File: src/rtl/vga_image_scanout.sv
// vga_image_scanout: 640x480@60 VGA timing with a frame-buffer image window.
// Optional PIXEL_DOUBLE_EN draws every image pixel as a 2x2 block.
module vga_image_scanout #(
  parameter int IMG_W  = 175,
  parameter int IMG_H  = 175,
`ifdef PIXEL_DOUBLE_EN
  parameter int X0     = 145,
  parameter int Y0     = 65,
`else
  parameter int X0     = 232,
  parameter int Y0     = 152,
`endif
  parameter int ADDR_W = 15,
  parameter int H_VIS  = 640,
  parameter int H_FP   = 16,
  parameter int H_SYNC = 96,
  parameter int H_BP   = 48,
  parameter int V_VIS  = 480,
  parameter int V_FP   = 10,
  parameter int V_SYNC = 2,
  parameter int V_BP   = 33
) (
  input  logic              clk,
  input  logic              rst_n,
  input  logic              frame_ready,
  input  logic [7:0]        mem_data,
  output logic [ADDR_W-1:0] read_addr,
  output logic              hsync,
  output logic              vsync,
  output logic [2:0]        red,
  output logic [2:0]        green,
  output logic [1:0]        blue,
  output logic              armed
);

`ifdef PIXEL_DOUBLE_EN
  localparam int SC = 2;
`else
  localparam int SC = 1;
`endif

  localparam logic [9:0] H_LAST = 10'(H_VIS + H_FP + H_SYNC + H_BP - 1);
  localparam logic [9:0] V_LAST = 10'(V_VIS + V_FP + V_SYNC + V_BP - 1);
  localparam logic [9:0] H_VE   = 10'(H_VIS);
  localparam logic [9:0] V_VE   = 10'(V_VIS);
  localparam logic [9:0] HS0    = 10'(H_VIS + H_FP);
  localparam logic [9:0] HS1    = 10'(H_VIS + H_FP + H_SYNC);
  localparam logic [9:0] VS0    = 10'(V_VIS + V_FP);
  localparam logic [9:0] VS1    = 10'(V_VIS + V_FP + V_SYNC);
  localparam logic [9:0] WX0    = 10'(X0);
  localparam logic [9:0] WX1    = 10'(X0 + SC * IMG_W);
  localparam logic [9:0] WY0    = 10'(Y0);
  localparam logic [9:0] WY1    = 10'(Y0 + SC * IMG_H);

  logic [9:0]        h_q, h_d, v_q, v_d;
  logic [ADDR_W-1:0] addr_q, addr_d;
  logic              first_q, first_d;
  logic              pend_q, pend_d;
  logic              armed_q, armed_d;
  logic              hs1_q, vs1_q, sh1_q;
  logic              hs2_q, vs2_q;
  logic [7:0]        rgb_q, rgb_d;
  logic              h_wrap, v_wrap;
  logic              win_c, win_n;
  logic              hs_c, vs_c, vis_c;
`ifdef PIXEL_DOUBLE_EN
  logic [ADDR_W-1:0] base_q, base_d;
`endif

  function automatic logic in_win(input logic [9:0] h, input logic [9:0] v);
    return (h >= WX0) && (h < WX1) && (v >= WY0) && (v < WY1);
  endfunction

  always_comb begin
    h_wrap = (h_q == H_LAST);
    v_wrap = (v_q == V_LAST);
    h_d    = h_wrap ? 10'd0 : h_q + 10'd1;
    v_d    = v_q;
    if (h_wrap) v_d = v_wrap ? 10'd0 : v_q + 10'd1;
    win_c  = in_win(h_q, v_q);
    win_n  = in_win(h_d, v_d);
    hs_c   = !((h_q >= HS0) && (h_q < HS1));
    vs_c   = !((v_q >= VS0) && (v_q < VS1));
    vis_c  = (h_q < H_VE) && (v_q < V_VE);
  end

  // Address is prepared for the next cycle so it lines up with the counters.
  always_comb begin
    addr_d  = addr_q;
    first_d = first_q;
`ifdef PIXEL_DOUBLE_EN
    base_d  = base_q;
`endif
    if (h_d == 10'd0 && v_d == 10'd0) begin
      first_d = 1'b1;
    end else if (win_n) begin
      first_d = 1'b0;
      addr_d  = first_q ? '0 : addr_q + ADDR_W'(1);
`ifdef PIXEL_DOUBLE_EN
      if (h_d == WX0) begin
        if (v_d[0] ^ WY0[0]) addr_d = base_q;
        else                 base_d = addr_d;
      end else if (h_d[0] ^ WX0[0]) begin
        addr_d = addr_q;
      end
`endif
    end
  end

  always_comb begin
    pend_d  = pend_q | frame_ready;
    armed_d = armed_q | (h_wrap & v_wrap & pend_q);
    rgb_d   = sh1_q ? mem_data : 8'h00;
  end

  always_ff @(posedge clk or negedge rst_n) begin
    if (!rst_n) begin
      h_q     <= '0;
      v_q     <= '0;
      addr_q  <= '0;
      first_q <= 1'b1;
      pend_q  <= 1'b0;
      armed_q <= 1'b0;
      hs1_q   <= 1'b1;
      vs1_q   <= 1'b1;
      sh1_q   <= 1'b0;
      hs2_q   <= 1'b1;
      vs2_q   <= 1'b1;
      rgb_q   <= '0;
`ifdef PIXEL_DOUBLE_EN
      base_q  <= '0;
`endif
    end else begin
      h_q     <= h_d;
      v_q     <= v_d;
      addr_q  <= addr_d;
      first_q <= first_d;
      pend_q  <= pend_d;
      armed_q <= armed_d;
      hs1_q   <= hs_c;
      vs1_q   <= vs_c;
      sh1_q   <= win_c & armed_q & vis_c;
      hs2_q   <= hs1_q;
      vs2_q   <= vs1_q;
      rgb_q   <= rgb_d;
`ifdef PIXEL_DOUBLE_EN
      base_q  <= base_d;
`endif
    end
  end

  assign read_addr = addr_q;
  assign hsync     = hs2_q;
  assign vsync     = vs2_q;
  assign red       = rgb_q[7:5];
  assign green     = rgb_q[4:2];
  assign blue      = rgb_q[1:0];
  assign armed     = armed_q;

endmodule

File: config.mk
export PLATFORM = asap7
export DESIGN_NAME = vga_image_scanout
export DESIGN_NICKNAME = d
export VERILOG_FILES = /design/src/rtl/vga_image_scanout.sv
export SDC_FILE = /design/constraint.sdc
export NUM_CORES = 1
export LEC_CHECK = 0
export BUFFER_PORTS_ARGS = -buffer_cell BUFx2_ASAP7_75t_R
export CAP_MARGIN = 30
export CORE_AREA = 1 1 10.4 10.6
export CORNER = TC
export DETAILED_ROUTE_END_ITERATION = 7
export DIE_AREA = 0 0 11.4 11.6
export PLACE_DENSITY = 0.74
export SETUP_SLACK_MARGIN = 2.0
export SYNTH_ARGS = -nofsm -noshare
export SYNTH_HDL_FRONTEND = slang
export SYNTH_SLANG_ARGS = --single-unit
File: constraint.sdc
# times in ps, capacitances in fF
create_clock -name clk -period 910 [get_ports clk]
set_input_delay 182 -clock clk [delete_from_list [all_inputs] [get_ports clk]]
set_output_delay 182 -clock clk [all_outputs]
set_load 0.5 [all_outputs]
### Yosys cells after proc, flatten, opt, wreduce, memory -nomap -nowiden

Index checks and enable logic that the tools add are counted.

| operators by class | value |
|---|---|
| $add $sub $neg | 3 |
| order comparisons | 14 |
| equality and inequality tests | 2 |
| multiplexer cells | 7 |
| bitwise operators | 7 |
| reduce and logical (&&, ||, !) cells | 16 |

Operators by type and width:

| kind | number |
|---|---|
| $lt A10 B9 Y1 const B | 6 |
| $ge A10 B8 Y1 const B | 4 |
| $mux W10 | 3 |
| $add A10 B1 Y10 const B | 2 |
| $eq A10 B10 Y1 const B | 2 |
| $logic_not A10 Y1 | 2 |
| $lt A10 B10 Y1 const B | 2 |
| $add A15 B1 Y15 const B | 1 |
| $mux W15 | 1 |
| $ge A10 B10 Y1 const B | 1 |
| $ge A10 B9 Y1 const B | 1 |
| $logic_and A1 B1 Y1 | 10 |
| $mux W8 | 1 |
| $and A1 B1 Y1 | 4 |
| $logic_not A1 Y1 | 2 |
| $mux W1 | 2 |
| $or A1 B1 Y1 | 2 |
| $reduce_and A2 Y1 | 1 |
| $reduce_bool A2 Y1 | 1 |
| $not A1 Y1 | 1 |

| word-level totals | value |
|---|---|
| flip-flop bits (word level) | 51 |
| input port bits | 11 |
| output and inout port bits | 26 |
| logic and storage cells | 61 |

### Longest topological paths before layout

Gate-level depths: netlist of the first run.

| depth | value |
|---|---|
| word-level depth | 8 |
| depth in mapped cells | 12 |
| depth with buffers taken out | 9 |

### Least setup slack after synthesis of the first run

OpenSTA, ideal clock, no wires.

| timing path | value |
|---|---|
| kind | register -> register |
| start | reg h_q[1] |
| end | reg addr_q[13], in the netlist read_addr[13] |
| setup time | 28.3 ps |
| arrival time | 442.5 ps |
| required time | 881.7 ps |
| slack | 439.2 ps |
| stages on the path, launching flop included | 11 |
| buffers on the path | 2 |
| period minus slack after synthesis | 470.8 ps |
| cell sequence | DFFASRHQNx1 OR5x1 OR5x1 BUFx3 OR4x1 XNOR2x1 OA21x2 AO221x2 BUFx6f OA211x2 OAI22x1 |

| on the way | value |
|---|---|
| word-level cells in the longest chain between the ends | 7 |
| elaborated cells on any way between the ends | 16 |
| those cells by class | 1 x add/sub; 4 x order compare; 1 x eq/ne; 2 x mux; 1 x bitwise; 7 x reduce/logical |

RTL lines:

| element | line | text |
|---|---|---|
| from (decl) | 55 | `logic [9:0] h_q, h_d, v_q, v_d;` |
| from (signal assigned) | 118 | `h_q <= '0;` |
| from (signal assigned) | 134 | `h_q <= h_d;` |
| $add A10 B1 Y10 / $eq A10 B10 Y1 (equally long branches) | 77, 75 |  |
| $mux W10 | 77 | `h_d = h_wrap ? 10'd0 : h_q + 10'd1;` |
| $ge A10 B8 Y1 / $lt A10 B9 Y1 (equally long branches) | 71 | `return (h >= WX0) && (h < WX1) && (v >= WY0) && (v < WY1);` |
| $logic_and A1 B1 Y1 (3 in a row) | 71 |  |
| $reduce_and A2 Y1 (no line) (*) | -- |  |
| to (signal assigned) | 136 | `addr_q <= addr_d;` |
| to (decl) | 56 | `logic [ADDR_W-1:0] addr_q, addr_d;` |

Mark *: on every way between the ends. The rest lies on a longest branch, timed or not.
A chain may end at the register's enable or synchronous reset.

### Final worst setup path of the first run

| timing path | value |
|---|---|
| start | reg h_q[4] |
| end | reg addr_q[2], in the netlist read_addr[2] |

Same word-level chain as after synthesis.

==> reports/metrics.yaml, run 1 <==
outcome:
  status: "finished clean"
final_layout:
  fin_nets: 392
  fillers: 499
  final_cell_mix: "51 x DFFASRHQNx1, 51 x TIEHIx1, 50 x INVx1"
  final_cell_count_no_fill: 452
  areaGrowthSynthToFinish_pct: 14.8
  n_antenna_cell: 0
  final_util_pct: 55.6
  drive_above_1_share_pct: 28.0
power_and_ir_drop:
  fin_total_pwr_w: 0.0000744
  ir_worst_vdd_mv: 0.670
  power_density_nw_per_um2: 1520
  p_leak_nw: 38.2
drt:
  detail_route.iter0.violations: 85
  vias_per_cell: 6.37
  wl_per_cell_um: 1.63
  wirelength_um: 735
  vias: 2880
  drc_errors: 0
  antenna_left: 0
  dr.pass1.iters: 3
critical_path:
  cp_common_cell: "OR5x1"
  critPathMaxStageDelay_ps: 103
  cp_data_arrival_time_ps: 569
  required_ps: 950
  worstSetupEndpointType: "flip-flop"
  path_cells: "OR5x1, OR5x1, OR3x2, NAND3x1, OA31x2, AO221x2, NAND2x2, OAI22x1"
  crit_slowest_cell: "DFFASRHQNx1"
  cp_max_fo: 16
  crit_type: "flip-flop to flip-flop"
  worstSetupStartpointType: "flip-flop"
floorplan:
  die_y_um: 11.6
  dieArea_um2: 132
  core_um2: 88.3
  die_w_um: 11.4
  io_pins: 37
  rows: 35
  initial_core_util_pct: 48.5
placed_design:
  hpwl_um: 554
  dp_cells: 444
  gp_congestion: 0.539
  io_buffer_count: 36
timing:
  hold_viol: 0
  max_freq_mhz: 1890
  fin_crit_sh_pct: 58.1
  rsz0062_at_grt: "no"
  worst_slew_pin_slew_ps: 229
  finalSetupTns_ps: 0
  max-slew-margin-rel_pct: 28.4
  skew_ps: 8.60
  hold_ws_ps: 39.6
  slew_viol_final: 0
  fin_crit_ps: 529
  setup_viol: 0
synthesis:
  synth.area.top_cells: "DFFASRHQNx1 45%, INVx1 5.1%, OAI22x1 4.1%"
  synth-seq-cells: 51
  yosys.area.top_type: "DFFASRHQNx1"
  synth_cells: 301
  synth_area_um2: 42.8
  yosysWarningCount: 1
  synth_top_cell_area_share_pct: 45.2
  avgSynthCellArea_um2: 0.142
  synth_cell_types: 39
  yosysSeqAreaShare_pct: 45.2
cts:
  cts_buffer_depth: 2
  cts.sinks: 51
  hold_buffers: 0
  postCtsSetupBuffers: 0
  tritoncts: "built"
  cts_resized: 0
  clk_latency_ps: 62
  cts_buffers: 5
  root_buffer: "BUFx2"
  clk_pin_slew_ps: 55
  cts_max_level: 2
hold_path:
  min-delay-path-class: "flip-flop to flip-flop"
job:
  cap_violations: 0
grt:
  grt-ovfl-total: 0
  grtUsageTotal_pct: 7.00
  grt_max_degree: 52
  grt_pass1_wl_um: 1250
  grt_pass1_vias: 2699
## cell families after synthesis
group                     synth area share, %
xor gates and xnor gates                 3.78
DFF                                      45.2
other                                   0.102
buffers and inverters                    8.82
AOI/OAI and AO/OA                        16.0
and+or+nand+nor                          26.1
## cell usage after synthesis
library cell,instances
AND2x2,15
INVx1,50
OA211x2,8
AND4x2,1
OR2x2,16
AND4x1,4
DFFASRHQNx1,51
NOR2x1,9
OR5x1,5
AOI21x1,2
OAI22x1,12
INVx3,1
XNOR2x2,6
TIEHIx1,1
OR4x1,11
AND5x1,1
BUFx6f,4
AO31x2,1
BUFx3,2
AOI22x1,1
NAND3x1,3
BUFx2,6
XOR2x2,3
OA31x2,1
INVx2,1
AO21x1,11
NAND2x2,2
BUFx12f,1
AO32x1,2
AO221x2,1
AND3x1,16
OR3x2,1
NOR3x1,1
XNOR2x1,1
OAI21x1,8
OA21x2,6
AO221x1,3
NAND2x1,15
OR3x1,18
## worst max-delay path, delay by kind of cell (launching register included)
family,cells,cell delay [ps]
AND/OR/NAND/NOR,5,285
AO/OA/AOI/OAI,3,114
flip-flops,1,103
## layout make-up
type / count / area [um^2] / area share, %
multi-input cells: 184 / 19.6 / 40.0
flip-flops and latches: 51 / 19.3 / 39.4
repair buffers: 36 / 2.62 / 5.34
inverters: 52 / 2.32 / 4.72
tie cells: 51 / 2.23 / 4.54
well taps: 70 / 2.04 / 4.16
clock inverters: 3 / 0.554 / 1.13
clock buffers: 5 / 0.365 / 0.742
## per-stage QoR
| step | setup slack (ps) | cell area, um^2 |
|---|---|---|
| 2_1_floorplan | 439 | 45.0 |
| 5_1_grt | 366 | 49.1 |
| 6_report | 381 | 49.1 |
| 3_3_place_gp | 404 | 48.2 |
| 3_5_place_dp | 395 | 48.2 |
| 4_1_cts | 385 | 49.1 |
## sequential cells by signal (all words and copies together), names as in the netlist
| name | count |
|---|---|
| read_addr | 15 |
| h_q | 10 |
| v_q | 10 |
| rgb_q | 8 |
| armed | 1 |
| first_q | 1 |
| hs1_q | 1 |
| hsync | 1 |
| pend_q | 1 |
| sh1_q | 1 |
| vs1_q | 1 |
| vsync | 1 |
## worst paths after layout
kind / startpoint / end / slack [ps] / depth (start not counted)
min: vs1_q$_DFF_PN1_ / vsync$_DFF_PN1_ / 40 / 1
min reg2reg: vs1_q$_DFF_PN1_ / vsync$_DFF_PN1_ / 40 / 1
max in group asynchronous: rst_n / first_q$_DFFE_PN1P_ / 654 / 1
max: h_q[4]$_DFF_PN0_ / read_addr[2]$_DFFE_PN0P_ / 381 / 8
max reg2reg: h_q[4]$_DFF_PN0_ / read_addr[2]$_DFFE_PN0P_ / 381 / 8
min in group asynchronous: rst_n / rgb_q[2]$_DFF_PN0_ / 154 / 1
## power by group
group,switching [W],internal (W),total (W),leakage [nW]
Clock,0.0000242,0.00000828,0.0000324,0.773
Sequential,0,0.0000385,0.0000385,7.70
Combinational,0.00000294,0.000000573,0.00000354,29.7
Total,0.0000271,0.0000473,0.0000744,38.2
## per-layer routing
metal | share of wire, % | global-route usage (%) | routed length, um | up-vias
M1 | - | - | - | 1124
M5 | 2.2 | 1.53 | 16 | 0
M6 | 0 | 0 | 0 | 0
M2 | 39 | 16.5 | 286 | 1601
M4 | 7.1 | 1.66 | 52 | 22
M3 | 52 | 14.4 | 379 | 133
M7 | 0 | 0 | 0 | -
Note: power is estimated with default switching activity, not from simulation.
==> inputs of run 2 (changes only) <==
==> constraint.sdc (replaced) <==
# times in ps, capacitances in fF
create_clock -name clk -period 490 [get_ports clk]
set_input_delay 98 -clock clk [delete_from_list [all_inputs] [get_ports clk]]
set_output_delay 98 -clock clk [all_outputs]
set_load 0.5 [all_outputs]
==> reports/metrics.yaml, run 2 (synthesis gave the netlist of run 1 again) <==
final_layout:
  final_area_um2: 50.2  # +2.1%
  n_antenna_cell: 0  # unchanged
  final_cell_mix: "51 x DFFASRHQNx1, 51 x TIEHIx1, 50 x INVx1"
  areaGrowthSynthToFinish_pct: 17.2
  largest_register_ff_count: 15  # unchanged
  drive_above_1_share_pct: 30.6  # +2.5 points
  final_cell_count_no_fill: 466  # +3.1%
  multi_input_area_um2: 19.6  # unchanged
  area.sequential_um2: 19.3  # unchanged
  fin_nets: 406  # +3.6%
  fillers: 506  # +1.4%
placed_design:
  place_ws_ps: 46.0  # -349 ps
  dp_cells: 458  # +3.2%
  io_buffer_count: 36  # unchanged
  hpwl_um: 569  # +2.6%
  gp_congestion: 0.537  # -0.24%
  place_area_um2: 49.4  # +2.5%
floorplan:
  die_w_um: 11.4  # unchanged
  core_um2: 88.3  # unchanged
  rows: 35  # unchanged
  die_y_um: 11.6  # unchanged
  dieArea_um2: 132  # unchanged
  initial_core_util_pct: 48.5  # unchanged
  io_pins: 37  # unchanged
timing:
  max-slew-margin-rel_pct: 51.5  # +23 points
  setup_viol: 0  # unchanged
  max_freq_mhz: 2190  # +16%
  finalSetupTns_ps: 0  # unchanged
  worst_slew_pin_slew_ps: 155  # -74.1 ps
  fin_crit_ps: 456  # -72.5 ps
  skew_ps: 7.48  # -1.12 ps
  layout_setup_ws_ps: 33.9  # -347 ps
  hold_viol: 0  # unchanged
  hold_ws_ps: 44.1  # +4.47 ps
  slew_viol_final: 0  # unchanged
  fin_crit_sh_pct: 93.1  # +35 points
  rsz0062_at_grt: "no"
critical_path:
  crit_type: "flip-flop to flip-flop"
  worst-path-buf-inv: 0  # unchanged
  required_ps: 528  # -422 ps
  cp_max_fo: 16  # unchanged
  crit_slowest_cell: "DFFASRHQNx1"
  cp_data_arrival_time_ps: 495  # -74 ps
  cp_common_cell: "OR5x1"
  worstSetupStartpointType: "flip-flop"
  critPathMaxStageDelay_ps: 70  # -33 ps
  path_delay_family: "simple AND/OR/NAND/NOR gates"
  path_cells: "OR5x1, OR5x1, OR3x2, NAND3x1, OA31x2, AO221x2, NAND2x2, OAI22x1"
  worstSetupEndpointType: "flip-flop"
cts:
  postCtsSetupBuffers: 0  # unchanged
  root_buffer: "BUFx2"
  cts_resized: 0  # unchanged
  cts.sinks: 51  # unchanged
  clk_latency_ps: 60  # -2 ps
  cts_buffer_depth: 2  # unchanged
  tritoncts: "built"
  hold_buffers: 0  # unchanged
  cts_max_level: 2  # unchanged
  cts_buffers: 5  # unchanged
  clk_pin_slew_ps: 48  # -6 ps
drt:
  wl_per_cell_um: 1.58  # -2.6%
  vias_per_cell: 6.37  # about the same
  detail_route.iter0.violations: 88  # +3.5%
  vias: 2970  # +3.1%
  wirelength_um: 738  # +0.41%
  antenna_left: 0  # unchanged
  drc_errors: 0  # unchanged
  dr.pass1.iters: 4  # +1
power_and_ir_drop:
  power_density_nw_per_um2: 2810  # +85%
  pwr-share-seq_pct: 50.7  # -1.0 points
  p_leak_nw: 41.0  # +7.5%
  p_clk_share_pct: 44.5  # +0.9 points
  switching_share_pct: 33.3  # -3.1 points
  power.switching_w: 0.0000468  # +73%
  ir_worst_vdd_mv: 1.14  # +70%
  p_comb_share_pct: 4.8  # about the same
  internal-power_w: 0.0000939  # +99%
grt:
  grtUsageTotal_pct: 6.96  # -0.043 points
  grt_pass1_vias: 2700  # +0.037%
  grt-ovfl-total: 0  # unchanged
  grt_pass1_wl_um: 1250  # -0.40%
  grt_max_degree: 35  # -33%
outcome:
  status: "finished clean"
hold_path:
  min-delay-path-class: "flip-flop to flip-flop"
job:
  cap_violations: 0  # unchanged
run 2: through the flow:
step | power [W] | util [%]
final | 0.000141 | 56.8
after global routing | 0.000146 | 56.8
after CTS | 0.000142 | 56.8
after detailed placement | 0.0000811 | 56.0
after global placement | 0.0000810 | 56.0
after floorplan | 0.0000772 | -
run 2: worst paths after layout:
kind | start | endpoint | slack, ps | cells after the start
max in group asynchronous | rst_n | read_addr[0]$_DFFE_PN0P_ | 332 | 2
min in group asynchronous | rst_n | rgb_q[6]$_DFF_PN0_ | 58 | 1
max | h_q[0]$_DFF_PN0_ | read_addr[4]$_DFFE_PN0P_ | 34 | 8
min | hs1_q$_DFF_PN1_ | hsync$_DFF_PN1_ | 44 | 1
max reg2reg | h_q[0]$_DFF_PN0_ | read_addr[4]$_DFFE_PN0P_ | 34 | 8
min reg2reg | hs1_q$_DFF_PN1_ | hsync$_DFF_PN1_ | 44 | 1
run 2: cell type report:
cell class                 instances  share of cell area [%]
multi-input combinational        184                    39.2
sequential                        51                    38.5
timing repair buffer              50                    7.67
inverter                          52                    4.62
tie                               51                    4.45
tap                               70                    4.07
clock buffer                       6                    1.13
clock inverter                     2                   0.349
run 2: power groups by stage:
stage	Clock, W	Combinational [W]	Sequential (W)
2_1_floorplan	0	0.00000277	0.0000744
3_3_place_gp	0	0.00000666	0.0000744
3_5_place_dp	0	0.00000671	0.0000744
4_1_cts	0.0000637	0.00000672	0.0000714
5_1_grt	0.0000671	0.00000747	0.0000714
6_report	0.0000627	0.00000675	0.0000714
run 2: per-layer routing:
| layer | wire length (um) | vias to the layer above | GRT usage [%] | share of wire, % |
|---|---|---|---|---|
| M7 | 0 | - | 0 | 0 |
| M6 | 0 | 0 | 0 | 0 |
| M4 | 62 | 22 | 1.54 | 8.4 |
| M3 | 361 | 159 | 14.0 | 49 |
| M2 | 293 | 1637 | 16.7 | 40 |
| M1 | - | 1152 | - | - |
| M5 | 20 | 0 | 1.81 | 2.7 |
==> inputs of run 3 (changes only) <==
==> config.mk (replaced) <==
export PLATFORM = asap7
export DESIGN_NAME = vga_image_scanout
export DESIGN_NICKNAME = d
export VERILOG_FILES = /design/src/rtl/vga_image_scanout.sv
export SDC_FILE = /design/constraint.sdc
export NUM_CORES = 1
export LEC_CHECK = 0
export CAP_MARGIN = 30
export CELL_PAD_IN_SITES_DETAIL_PLACEMENT = 0
export CELL_PAD_IN_SITES_GLOBAL_PLACEMENT = 2
export CORE_AREA = 1 1 11.1 11.3
export CORNER = TC
export DETAILED_ROUTE_END_ITERATION = 7
export DIE_AREA = 0 0 12.1 12.3
export DONT_BUFFER_PORTS = 1
export PLACE_DENSITY_LB_ADDON = 0.12
export SETUP_SLACK_MARGIN = 2.0
export SYNTH_ARGS = -nofsm -noshare
export SYNTH_HDL_FRONTEND = slang
export SYNTH_SLANG_ARGS = --single-unit
==> reports/metrics.yaml, run 3 (synthesis gave the netlist of run 1 again) <==
cts:
  cts.sinks: 51  # unchanged
  tritoncts: "built"
  root_buffer: "BUFx2"
  clk_pin_slew_ps: 53  # +5 ps
  cts_buffer_depth: 2  # unchanged
  cts_buffers: 5  # unchanged
  cts_max_level: 2  # unchanged
  clk_latency_ps: 62  # +2 ps
timing:
  finalSetupTns_ps: 0  # unchanged
  setup_viol: 0  # unchanged
  skew_ps: 7.25  # -0.228 ps
  fin_crit_sh_pct: 96.8  # +3.7 points
  max-slew-margin-rel_pct: 55.4  # +3.9 points
  fin_crit_ps: 475  # +18.4 ps
  worst_slew_pin_slew_ps: 143  # -12.4 ps
  hold_viol: 0  # unchanged
  hold_ws_ps: 21.0  # -23.2 ps
  slew_viol_final: 0  # unchanged
  rsz0062_at_grt: "no"
  max_freq_mhz: 2110  # -3.9%
drt:
  wl_per_cell_um: 1.86  # +17%
  drc_errors: 0  # unchanged
  detail_route.iter0.violations: 80  # -9.1%
  vias: 2850  # -4.0%
  wirelength_um: 809  # +9.6%
  dr.pass1.iters: 3  # -1
  antenna_left: 0  # unchanged
  vias_per_cell: 6.54  # +2.6%
final_layout:
  area.sequential_um2: 19.3  # unchanged
  final_area_um2: 48.0  # -4.3%
  areaGrowthSynthToFinish_pct: 12.1
  largest_register_ff_count: 15  # unchanged
  multi_input_area_um2: 19.7  # +0.15%
  fin_nets: 372  # -8.4%
  n_antenna_cell: 0  # unchanged
  fillers: 556  # +9.9%
  final_cell_mix: "51 x DFFASRHQNx1, 51 x TIEHIx1, 50 x INVx1"
  drive_above_1_share_pct: 24.6  # -6.0 points
power_and_ir_drop:
  power.switching_w: 0.0000523  # +12%
  p_clk_share_pct: 44.7  # +0.2 points
  power_density_nw_per_um2: 2910  # +3.6%
  internal-power_w: 0.0000872  # -7.2%
  pwr-share-seq_pct: 51.2  # +0.5 points
  p_leak_nw: 37.0  # -9.8%
  switching_share_pct: 37.5  # +4.2 points
  ir_worst_vdd_mv: 1.26  # +11%
  fin_total_pwr_w: 0.000140  # -0.90%
  p_comb_share_pct: 4.1  # -0.7 points
placed_design:
  io_buffer_count: 0  # -100%
  hpwl_um: 588  # +3.4%
  place_area_um2: 46.7  # -5.4%
  gp_congestion: 0.501  # -6.8%
critical_path:
  reg2reg_depth: 8  # unchanged
  required_ps: 532  # +4 ps
  crit_type: "flip-flop to flip-flop"
  regToRegEndpoint: "read_addr[1]$_DFFE_PN0P_"
  r2r_slack_ps: 15  # -18 ps
  cp_data_arrival_time_ps: 516  # +22 ps
  worstSetupEndpointType: "flip-flop"
  worstSetupStartpointType: "flip-flop"
  cp_max_fo: 15  # -1
  reg2reg_from: "h_q[0]$_DFF_PN0_"
floorplan:
  die_w_um: 12.1  # +6.1%
  dieArea_um2: 149  # +13%
  initial_core_util_pct: 42.6  # -5.8 points
  core_um2: 100  # +14%
  rows: 37  # +5.7%
  die_y_um: 12.3  # +6.0%
  io_pins: 37  # unchanged
grt:
  grt_max_degree: 31  # -11%
  grt-ovfl-total: 0  # unchanged
  grt_pass1_wl_um: 1320  # +6.1%
  grtUsageTotal_pct: 6.90  # -0.060 points
  grt_pass1_vias: 2718  # +0.67%
hold_path:
  min-delay-path-class: "input pin to async pin"
outcome:
  status: "finished clean"
job:
  cap_violations: 0  # unchanged
==> run 3: critical path: stages (launching register included) <==
cell	delay (ps)
DFFASRHQNx1	71
OR5x1	67
OR5x2	76
OR4x1	55
XNOR2x1	33
OA21x2	24
AO221x2	58
OA211x2	52
OAI22x1	13
==> run 3: worst max path at each step <==
stage	startpoint	to	cells after the start
2_1_floorplan	h_q[1]$_DFF_PN0_	read_addr[13]$_DFFE_PN0P_	10
3_3_place_gp	h_q[0]$_DFF_PN0_	read_addr[13]$_DFFE_PN0P_	8
3_5_place_dp	h_q[0]$_DFF_PN0_	read_addr[13]$_DFFE_PN0P_	8
4_1_cts	h_q[0]$_DFF_PN0_	read_addr[13]$_DFFE_PN0P_	8
5_1_grt	h_q[0]$_DFF_PN0_	read_addr[13]$_DFFE_PN0P_	8
6_report	h_q[0]$_DFF_PN0_	read_addr[1]$_DFFE_PN0P_	8
==> run 3: repair_timing <==
action,CTS,global route
endpoints found under the setup margin,0,13
resized for setup,0,2
setup buffers,0,1
hold buffers,2,1
endpoints found under the hold margin,30,5
==> run 3: layout make-up <==
type,count,share of cell area [%]
timing repair buffer,16,2.83
tie,51,4.65
clock buffer,5,0.760
sequential,51,40.3
clock inverter,3,1.15
multi-input combinational,184,41.0
tap,74,4.50
inverter,52,4.83
==> run 3: routing by layer <==
layer	part of all wire, %	global-route usage, %	vias to the layer above	wire, um
M3	51	14.6	114	409
M1	-	-	1083	-
M7	0	0	-	0
M2	39	15.0	1625	312
M5	3.6	1.98	0	29
M6	0	0	0	0
M4	7.2	2.02	28	58
==> run 3: stage by stage <==
| stage | cells | worst slack (ps) | utilization [%] |
|---|---|---|---|
| 2_1_floorplan | 351 | 19.2 | - |
| 3_3_place_gp | 424 | 25.6 | 46.6 |
| 3_5_place_dp | 424 | 21.8 | 46.6 |
| 4_1_cts | 434 | 12.4 | 47.6 |
| 5_1_grt | 436 | 2.52 | 47.8 |
| 6_report | 436 | 15.5 | 47.8 |
==> run 3: power groups by stage <==
stage / Sequential [W] / Combinational [W] / Clock (W)
final: 0.0000714 / 0.00000572 / 0.0000624
after global placement: 0.0000744 / 0.00000278 / 0
after CTS: 0.0000714 / 0.00000534 / 0.0000644
after global routing: 0.0000714 / 0.00000632 / 0.0000682
after floorplan: 0.0000744 / 0.00000277 / 0
after detailed placement: 0.0000744 / 0.00000278 / 0
